[src/rtl/instr_encoder_if.sv]
// Request stream, instruction-memory write port and session control/status
// of the instruction encoder, bundled as one interface.
interface instr_encoder_if #(
    parameter int unsigned ADDR_W = 8
);
    logic              start;
    logic              finish;
    logic              in_valid;
    logic              in_ready;
    logic [3:0]        op_sel;
    logic [4:0]        rs;
    logic [4:0]        rt;
    logic [4:0]        rd;
    logic [15:0]       imm;
    logic [25:0]       target;
    logic              wr_en;
    logic [ADDR_W-1:0] wr_addr;
    logic [31:0]       wr_data;
    logic              mem_ready;
    logic [ADDR_W:0]   count;
    logic              err;
    logic              full;
    logic              done;

    // Encoder side
    modport slave (
        input  start, finish, in_valid, op_sel, rs, rt, rd, imm, target, mem_ready,
        output in_ready, wr_en, wr_addr, wr_data, count, err, full, done
    );

    // Program source / memory side
    modport master (
        output start, finish, in_valid, op_sel, rs, rt, rd, imm, target, mem_ready,
        input  in_ready, wr_en, wr_addr, wr_data, count, err, full, done
    );
endinterface

[src/rtl/instr_encoder.sv]
// Encodes symbolic instruction requests into 32-bit MIPS words and writes them
// sequentially into instruction memory through a registered, back-pressured
// write port. Sessions run IDLE -> RUN -> DRAIN -> DONE.
module instr_encoder #(
    parameter int unsigned ADDR_W    = 8,
    parameter int unsigned BASE_ADDR = 0,
    parameter int unsigned MAX_WORDS = 256
) (
    input  logic           clk,
    input  logic           rst_n,
    instr_encoder_if.slave bus
);
    typedef enum logic [1:0] {IDLE, RUN, DRAIN, DONE} state_t;

    localparam logic [ADDR_W-1:0] BASE    = ADDR_W'(BASE_ADDR);
    localparam logic [ADDR_W:0]   MAX_CNT = (ADDR_W+1)'(MAX_WORDS);

    state_t            state_q, state_d;
    logic              wr_en_q, wr_en_d;
    logic [ADDR_W-1:0] wr_addr_q, wr_addr_d;
    logic [ADDR_W-1:0] next_addr_q, next_addr_d;
    logic [31:0]       wr_data_q, wr_data_d;
    logic [ADDR_W:0]   count_q, count_d;
    logic [ADDR_W:0]   acc_q, acc_d;
    logic              err_q, err_d;
    logic              full_q, full_d;
    logic              done_q, done_d;

    logic [31:0]       enc_word;
    logic              enc_legal;
    logic              in_ready_w;
    logic              accept;
    logic              acc_legal;
    logic              acc_illegal;
    logic              wr_done;

    // Instruction encoding of the request currently presented
    always_comb begin
        enc_word  = '0;
        enc_legal = 1'b1;
        case (bus.op_sel)
            4'd0:    enc_word = {6'h00, bus.rs, bus.rt, bus.rd, 5'd0, 6'h20};
            4'd1:    enc_word = {6'h00, bus.rs, bus.rt, bus.rd, 5'd0, 6'h22};
            4'd2:    enc_word = {6'h00, bus.rs, bus.rt, bus.rd, 5'd0, 6'h24};
            4'd3:    enc_word = {6'h00, bus.rs, bus.rt, bus.rd, 5'd0, 6'h25};
            4'd4:    enc_word = {6'h00, bus.rs, bus.rt, bus.rd, 5'd0, 6'h2A};
            4'd5:    enc_word = {6'h23, bus.rs, bus.rt, bus.imm};
            4'd6:    enc_word = {6'h2B, bus.rs, bus.rt, bus.imm};
            4'd7:    enc_word = {6'h04, bus.rs, bus.rt, bus.imm};
            4'd8:    enc_word = {6'h05, bus.rs, bus.rt, bus.imm};
            4'd9:    enc_word = {6'h02, bus.target};
            4'd10:   enc_word = {6'h09, bus.rs, bus.rt, bus.imm};
            default: enc_legal = 1'b0;
        endcase
    end

    // finish has priority over a request presented in the same cycle
    assign in_ready_w  = (state_q == RUN) && !full_q && (!wr_en_q || bus.mem_ready)
                         && !bus.finish;
    assign accept      = bus.in_valid && in_ready_w;
    assign acc_legal   = accept && enc_legal;
    assign acc_illegal = accept && !enc_legal;
    assign wr_done     = wr_en_q && bus.mem_ready;

    // Next-state, write-port and session bookkeeping
    always_comb begin
        state_d     = state_q;
        wr_en_d     = wr_en_q;
        wr_addr_d   = wr_addr_q;
        next_addr_d = next_addr_q;
        wr_data_d   = wr_data_q;
        count_d     = count_q;
        acc_d       = acc_q;
        err_d       = err_q;
        full_d      = full_q;

        if (wr_done) begin
            count_d = count_q + 1'b1;
            wr_en_d = 1'b0;
        end
        // a new accept in the handshake cycle keeps wr_en high
        if (acc_legal) begin
            wr_en_d     = 1'b1;
            wr_addr_d   = next_addr_q;
            wr_data_d   = enc_word;
            next_addr_d = next_addr_q + 1'b1;
            acc_d       = acc_q + 1'b1;
            if ((acc_q + 1'b1) == MAX_CNT) begin
                full_d = 1'b1;
            end
        end
        if (acc_illegal) begin
            err_d = 1'b1;
        end

        case (state_q)
            IDLE, DONE: begin
                if (bus.start) begin
                    state_d     = RUN;
                    count_d     = '0;
                    acc_d       = '0;
                    err_d       = 1'b0;
                    full_d      = 1'b0;
                    next_addr_d = BASE;
                end
            end
            RUN: begin
                if (bus.finish || full_d) begin
                    state_d = DRAIN;
                end
            end
            DRAIN: begin
                if (!wr_en_q || bus.mem_ready) begin
                    state_d = DONE;
                end
            end
            default: state_d = IDLE;
        endcase

        done_d = (state_d == DONE);
    end

    // State and output registers with synchronous active-low reset
    always_ff @(posedge clk) begin
        if (!rst_n) begin
            state_q     <= IDLE;
            wr_en_q     <= 1'b0;
            wr_addr_q   <= BASE;
            next_addr_q <= BASE;
            wr_data_q   <= '0;
            count_q     <= '0;
            acc_q       <= '0;
            err_q       <= 1'b0;
            full_q      <= 1'b0;
            done_q      <= 1'b0;
        end else begin
            state_q     <= state_d;
            wr_en_q     <= wr_en_d;
            wr_addr_q   <= wr_addr_d;
            next_addr_q <= next_addr_d;
            wr_data_q   <= wr_data_d;
            count_q     <= count_d;
            acc_q       <= acc_d;
            err_q       <= err_d;
            full_q      <= full_d;
            done_q      <= done_d;
        end
    end

    assign bus.in_ready = in_ready_w;
    assign bus.wr_en    = wr_en_q;
    assign bus.wr_addr  = wr_addr_q;
    assign bus.wr_data  = wr_data_q;
    assign bus.count    = count_q;
    assign bus.err      = err_q;
    assign bus.full     = full_q;
    assign bus.done     = done_q;
endmodule

[src/flat_wrapper.sv]
// flat-port wrapper written by rule: the top's interface ports become plain ports
module instr_encoder_flat 
#(
    parameter int unsigned ADDR_W    = 8,
    parameter int unsigned BASE_ADDR = 0,
    parameter int unsigned MAX_WORDS = 256
)
  (clk, rst_n, bus_start, bus_finish, bus_in_valid, bus_op_sel, bus_rs, bus_rt, bus_rd, bus_imm, bus_target, bus_mem_ready, bus_in_ready, bus_wr_en, bus_wr_addr, bus_wr_data, bus_count, bus_err, bus_full, bus_done);
  instr_encoder_if #(.ADDR_W(ADDR_W)) bus_i ();
  input  logic clk;
  input  logic rst_n;
  input wire logic [$bits(bus_i.start)-1:0] bus_start;
  input wire logic [$bits(bus_i.finish)-1:0] bus_finish;
  input wire logic [$bits(bus_i.in_valid)-1:0] bus_in_valid;
  input wire logic [$bits(bus_i.op_sel)-1:0] bus_op_sel;
  input wire logic [$bits(bus_i.rs)-1:0] bus_rs;
  input wire logic [$bits(bus_i.rt)-1:0] bus_rt;
  input wire logic [$bits(bus_i.rd)-1:0] bus_rd;
  input wire logic [$bits(bus_i.imm)-1:0] bus_imm;
  input wire logic [$bits(bus_i.target)-1:0] bus_target;
  input wire logic [$bits(bus_i.mem_ready)-1:0] bus_mem_ready;
  output wire logic [$bits(bus_i.in_ready)-1:0] bus_in_ready;
  output wire logic [$bits(bus_i.wr_en)-1:0] bus_wr_en;
  output wire logic [$bits(bus_i.wr_addr)-1:0] bus_wr_addr;
  output wire logic [$bits(bus_i.wr_data)-1:0] bus_wr_data;
  output wire logic [$bits(bus_i.count)-1:0] bus_count;
  output wire logic [$bits(bus_i.err)-1:0] bus_err;
  output wire logic [$bits(bus_i.full)-1:0] bus_full;
  output wire logic [$bits(bus_i.done)-1:0] bus_done;
  assign bus_i.start = bus_start;
  assign bus_i.finish = bus_finish;
  assign bus_i.in_valid = bus_in_valid;
  assign bus_i.op_sel = bus_op_sel;
  assign bus_i.rs = bus_rs;
  assign bus_i.rt = bus_rt;
  assign bus_i.rd = bus_rd;
  assign bus_i.imm = bus_imm;
  assign bus_i.target = bus_target;
  assign bus_i.mem_ready = bus_mem_ready;
  assign bus_in_ready = bus_i.in_ready;
  assign bus_wr_en = bus_i.wr_en;
  assign bus_wr_addr = bus_i.wr_addr;
  assign bus_wr_data = bus_i.wr_data;
  assign bus_count = bus_i.count;
  assign bus_err = bus_i.err;
  assign bus_full = bus_i.full;
  assign bus_done = bus_i.done;
  instr_encoder #(.ADDR_W(ADDR_W), .BASE_ADDR(BASE_ADDR), .MAX_WORDS(MAX_WORDS)) u_core (.clk(clk), .rst_n(rst_n), .bus(bus_i));
endmodule
[config.mk]
export PLATFORM = ihp-sg13g2
export DESIGN_NAME = instr_encoder_flat
export DESIGN_NICKNAME = d
export VERILOG_FILES = /design/src/rtl/instr_encoder_if.sv /design/src/rtl/instr_encoder.sv /design/src/flat_wrapper.sv
export SDC_FILE = /design/constraint.sdc
export NUM_CORES = 1
export LEC_CHECK = 0
export ABC_AREA = 0
export BUFFER_PORTS_ARGS = -buffer_cell sg13g2_buf_2
export CORE_AREA = 18 18 135 150
export DETAILED_ROUTE_END_ITERATION = 8
export DIE_AREA = 0 0 153 168
export PLACE_DENSITY_LB_ADDON = 0.12
export SLEW_MARGIN = 15
export SYNTH_ARGS = -nofsm -noshare
export SYNTH_HDL_FRONTEND = slang
export SYNTH_SLANG_ARGS = --single-unit
[constraint.sdc]
create_clock -name clk -period 1.8 [get_ports clk]
set_clock_uncertainty 0.1 [all_clocks]
set_input_delay 0 -clock clk [delete_from_list [all_inputs] [get_ports clk]]
set_output_delay 0 -clock clk [all_outputs]
set_load 0.1 [all_outputs]
==> results of run 1 <==
repair_timing:
action | in CTS | in global routing
gates resized for setup | 0 | 4
hold buffers | 63 | 0
setup buffers | 0 | 0
setup endpoints to repair | 0 | 15
hold endpoints to repair | 47 | 0
where the power goes:
group | total, mW | internal [mW] | switching (mW)
Sequential | 2.19 | 2.17 | 0.0130
Clock | 1.12 | 0.683 | 0.434
Combinational | 0.431 | 0.178 | 0.253
Total | 3.73 | 3.03 | 0.700
area by class of cell:
class                      count  area, µm²
tie                           72        523
fill                         782       5270
timing repair buffer         220       2440
inverter                       9       49.0
clock buffer                  17        392
sequential                    71       3480
multi-input combinational    288       2800
clock inverter                 9       49.0
cell families after synthesis:
group,Yosys count
AO/OA/AOI/OAI,97
XOR/XNOR,26
buffers and inverters,37
flip-flops,71
other,2
AND/OR/NAND/NOR,163
multiplexers,2
final timing paths:
| path | from | end | slack (ns) | depth (start not counted) |
|---|---|---|---|---|
| setup / recovery | bus_op_sel[2] | u_core.bus.wr_data[4] | 0.05 | 10 |
| hold / removal | bus_op_sel[3] | u_core.bus.wr_data[28] | 0.02 | 6 |
| setup reg to reg | u_core.state_q[1] | u_core.bus.wr_data[9] | 0.10 | 8 |
| hold reg to reg | u_core.bus.err | u_core.bus.err | 0.18 | 2 |
sequential cells by signal (all words and copies together) (netlist names), 2 cells and up:
name / cells
u_core.bus.wr_addr: 8
u_core.bus.count: 9
u_core.next_addr_q: 8
u_core.bus.wr_data: 31
u_core.state_q: 2
u_core.acc_q: 9
worst reg2reg max path, stage delays in order (launching register included):
cell           delay (ns)
dfrbpq_1             0.22
nand3b_1             0.14
nor4_2               0.12
and2_1               0.19
buf_8                0.12
buf_1                0.16
o21ai_1              0.10
a21oi_1              0.08
dlygate4sd3_1        0.37
routing by layer:
metal / share of wire / global-route usage / wire [µm] / vias up
Metal4: 0.025 / 0 / 395 / 0
Metal1: - / - / - / 1946
Metal3: 0.40 / 0.121 / 6420 / 75
Metal2: 0.57 / 0.229 / 9040 / 1626
Metal5: 0 / 0 / 0 / -
placed cells by master (no fill, tap or decap), drive strengths merged:
cell	Yosys	routed
xnor2	6	6
and3	1	1
buf	28	174
nor2	53	53
and2	8	8
tiehi	1	71
tielo	1	1
dfrbpq	71	71
nand3b	1	1
inv	9	18
dlygate4sd3	0	63
nand2	38	38
nand2b	6	6
nand3	19	19
nand4	8	8
xor2	20	20
and4	3	3
a21oi	42	42
nor4	2	2
a221oi	17	17
mux2	2	2
o21ai	28	28
nor2b	8	8
nor3	16	16
a22oi	10	10
==> impl_metrics.yaml, run 1 <==
sta:
  worst_pin_slew_ns: 0.247
  fin_crit_ns: 1.75
  finalCritPeriodShare: 0.971
  clock.fmax_mhz: 572
  setup_viol: 0
  hold_violations: 0
  hold_ws_ns: 0.0227
  maxSlewViolCount: 0
  fin_ws_ns: 0.0529
  tns_ns: 0
  max_slew_margin: 0.902
  drv_fanout: 1
  rsz0062_at_grt: "false"
routing:
  drtPass1Iterations: 4
  vias: 3647
  drt_iter0_markers: 191
  vias_per_cell: 5.32
  wl_mm: 15.9
  routedWlPerCell_um: 23.1
  ant_nets: 0
  route.detailed.drc: 0
clocking:
  cts.sinks: 71
  cts_buffers: 17
  cts_tree: "built"
  clock_tree.buffer_depth: 2
  clkTransAtPathRegs_ns: 0.03
  cts-root-buf: "buf_4"
  htreeDepth: 4
  clk_latency_ns: 0.32
worst_setup_path:
  cp_max_fo: 8
  cp.required_ns: 1.91
  critical-path-slowest-cell: "dlygate4sd3_1"
  cp-end-kind: "flop"
  cp_top_family: "buffers and inverters"
  path_cells: "buf_2 > buf_1 > nor2b_2 > o21ai_1 > nand2_1 > buf_1 > a22oi_1 > dlygate4sd3_1 > a21oi_1 > dlygate4sd3_1"
  crit_path_max_incr_delay_ns: 0.41
  crit_arrival_ns: 1.85
  crit_type: "in2reg"
  crit_buf_inv: 5
  critPathLaunchType: "primary input"
global_routing:
  grt_pass1_vias: 3751
  grt_overflow: 0
  grtUsageTotal: 0.0841
  grt_pass1_wl_mm: 24.7
  antenna_found_initial: 0
  grt_max_degree: 17
final_layout:
  diodes: 0
  finalNonFillerCells: 686
  area_growth_pct: 47.3
  drive_gt1_frac: 0.214
  fin_nets: 746
  finish.utilization: 0.649
  design_area_um2: 9720
yosys:
  synthTopCellsByCount: "71 x dfrbpq_1, 53 x nor2_1, 42 x a21oi_1"
  synth_cell_type_count: 29
  syn_area_um2: 6600
  yosysTopAreaCellShare: 0.527
  synth.most_common_cell: "dfrbpq_1"
  yosysWarnings: 1
  synth_comb_area_leader: "simple AND/OR/NAND/NOR gates"
  avgSynthCellArea_um2: 16.6
  postSynthCellCount: 398
  synth_compound_area_frac: 0.150
  yosys-top-cells-area: "dfrbpq_1 53%, nor2_1 5.8%, a21oi_1 5.8%, xor2_1 4.4%, nand2_1 4.1%"
  synth_seq_cells: 71
  synthMuxAreaShare: 0.00550
  ys.flop_type: "dfrbpq_1"
  synth_xor_area_frac: 0.0572
  seq_area_frac_synth: 0.527
  yosys.area.top_type: "dfrbpq_1"
  synth-simple-area-share: 0.208
place:
  placed_area_um2: 8240
  numPortBuffers: 119
  gp_congestion: 0.536
  dp_cells: 597
  place_ws_ns: 0.405
  dp_hpwl_mm: 11.5
power_and_ir_drop:
  p_leak_nw: 390
  power_mw: 3.73
  power.density_nw_per_um2: 384
  ir_drop_mv: 5.50
die:
  die-area_um2: 25700
  core_um2: 15000
  die_w_um: 153
  rows: 34
  dieHeight_um: 168
  pin_count: 121
  tap_cells: 0
  initial_utilization: 0.440
status:
  violations: "fanout limit"
  outcome: "complete, but fails checks"
run:
  drv_cap: 0
hold_path:
  hp-class: "in2reg"
Power figures use the tool's default switching activity.
==> run 2: changes to the inputs <==
Settings changed: ABC_AREA 0 to 1, CORE_AREA 18 18 135 150 to 18 18 130 144, DIE_AREA 0 0 153 168 to 0 0 148 162.
==> run 2 against run 1 <==
- critical path depth grew 1
- via count shrank 7.0%
- the flow still finishes with violations (fanout limit)
- total power grew 0.50%
- design area shrank 4.9%
- worst hold slack gained 0.13 ns
==> impl_metrics.yaml, run 2 <==
sta:
  max_slew_margin: 0.910
  hold_violations: 0
  drv_fanout: 1
  clock.fmax_mhz: 590
  fin_crit_ns: 1.69
  worst_pin_slew_ns: 0.226
  setup_viol: 0
  finalCritPeriodShare: 0.941
  rsz0062_at_grt: "true"
  maxSlewViolCount: 0
final_layout:
  largest_register_ffs: 31
  drive_gt1_frac: 0.246
  final_common_cell: "buf_2"
  design_area_um2: 9250
  fin_nets: 727
  finalNonFillerCells: 667
  area_growth_pct: 53.8
  layout_common_cells: "123 x buf_2, 71 x tiehi, 68 x dfrbpq_1"
  register_area_um2: 3480
  diodes: 0
  multi_input_area_um2: 2160
  n_fill_cell: 689
worst_setup_path:
  r2r_start: "u_core.state_q[1]"
  crit_start: "bus_op_sel[0]"
  critical-path-slowest-cell: "dlygate4sd3_1"
  critPathLaunchType: "primary input"
  cp_max_fo: 8
  crit_path_max_incr_delay_ns: 0.41
  path_cells: "dlygate4sd3_1 > buf_2 > nor2_1 > nor2_1 > inv_1 > nand2_1 > buf_1 > and2_1 > nor3_1 > dlygate4sd3_1 > a21oi_1"
  cp-end-kind: "flop"
  crit_arrival_ns: 1.80
  rrSetupSlack_ns: 0.13
  crit_type: "in2reg"
  cp.required_ns: 1.90
place:
  numPortBuffers: 119
  placed_area_um2: 7720
  dp_hpwl_mm: 10.6
  dp_cells: 573
  gp_congestion: 0.454
die:
  initial_utilization: 0.433
  pin_count: 121
  rows: 33
  die_w_um: 148
  core_um2: 13900
  tap_cells: 0
  die-area_um2: 24000
  dieHeight_um: 162
global_routing:
  grt_pass1_vias: 3353
  grt_pass1_wl_mm: 21.7
  grt_overflow: 0
  grt_max_degree: 17
  grtUsageTotal: 0.0808
  antenna_found_initial: 0
routing:
  routedWlPerCell_um: 21.4
  drtPass1Iterations: 4
  vias_per_cell: 5.08
  drt_iter0_markers: 144
  vias: 3390
  wl_mm: 14.3
  ant_nets: 0
  route.detailed.drc: 0
clocking:
  cts-root-buf: "buf_4"
  cts_buffers: 17
  clkTransAtPathRegs_ns: 0.03
  clock_tree.buffer_depth: 2
  cts.sinks: 71
  clk_latency_ns: 0.33
  htreeDepth: 4
  cts_tree: "built"
status:
  violations: "fanout limit"
  outcome: "complete, but fails checks"
power_and_ir_drop:
  ir_drop_mv: 8.38
  power_mw: 3.75
  power.density_nw_per_um2: 406
  p_leak_nw: 356
yosys:
  ys.flop_type: "dfrbpq_1"
  yosysWarnings: 1
  synthTopCellsByCount: "71 x dfrbpq_1, 51 x a21oi_1, 44 x o21ai_1"
  avgSynthCellArea_um2: 16.3
  yosysTopAreaCellShare: 0.578
  syn_area_um2: 6010
  postSynthCellCount: 370
  synth.most_common_cell: "dfrbpq_1"
  synth_cell_type_count: 24
  seq_area_frac_synth: 0.578
  yosys-top-cells-area: "dfrbpq_1 58%, a21oi_1 7.7%, o21ai_1 6.6%, nor2_1 3.7%, inv_1 3.7%"
  synth_seq_cells: 71
  yosys.area.top_type: "dfrbpq_1"
hold_path:
  hp-class: "in2reg"
  hold_start: "bus_target[9]"
run:
  drv_cap: 0
-- run 2: area by class of cell --
class	instances	area share
Clock inverter	9	0.00530
Clock buffer	17	0.0424
Inverter	44	0.0269
Timing Repair Buffer	220	0.259
Tie cell	72	0.0565
Sequential cell	71	0.377
Multi-Input combinational cell	234	0.234
-- run 2: worst paths after layout --
| check | end | cells past startpoint |
|---|---|---|
| worst max-delay path | u_core.bus.wr_data[1] | 11 |
| worst min-delay path | u_core.bus.wr_data[9] | 4 |
| worst max register to register | u_core.bus.wr_data[20] | 10 |
| worst min register to register | u_core.bus.wr_addr[0] | 2 |
-- run 2: where the power goes --
part	switching [mW]	internal (mW)	total, mW
logic	0.255	0.184	0.439
registers	0.0141	2.18	2.20
clock network	0.435	0.684	1.12
total	0.704	3.05	3.75
-- run 2: critical path, delay by kind of cell --
kind,cells,cell delay [ns]
AOI/OAI and AO/OA,1,0.06
and+or+nand+nor,5,0.60
buffers and inverters,5,1.14
-- run 2: repair_timing --
action	in CTS	in global routing
hold buffers	63	0
hold endpoints to repair	45	0
setup endpoints to repair	0	13
resized for setup	0	8
setup buffers	0	5
-- run 2: logic make-up after synthesis --
| family | after synthesis | share of synthesized area |
|---|---|---|
| AOI/OAI and AO/OA | 120 | 0.193 |
| xor gates and xnor gates | 1 | 0.00241 |
| buffers and inverters | 63 | 0.0643 |
| DFF | 71 | 0.578 |
| other | 2 | 0.00241 |
| and+or+nand+nor | 113 | 0.159 |
-- run 2: routing by layer --
layer   vias up  wire length (µm)  GRT usage  share of wire
Metal4        0               479          0          0.034
Metal3       64              5890      0.115           0.41
Metal2     1497              7900      0.221           0.55
Metal5        -                 0          0              0
Metal1     1829                 -          -              -
-- run 2: stage by stage --
stage          hold slack, ns   util  setup WS, ns  TNS (ns)
3_3_place_gp            0.103  0.556         0.188         0
2_1_floorplan          0.0167      -      -0.00549  -0.00828
3_5_place_dp            0.108  0.556         0.139         0
5_1_grt                 0.133  0.666       -0.0301   -0.0358
6_report                0.152  0.666         0.106         0
4_1_cts                 0.138  0.661         0.130         0
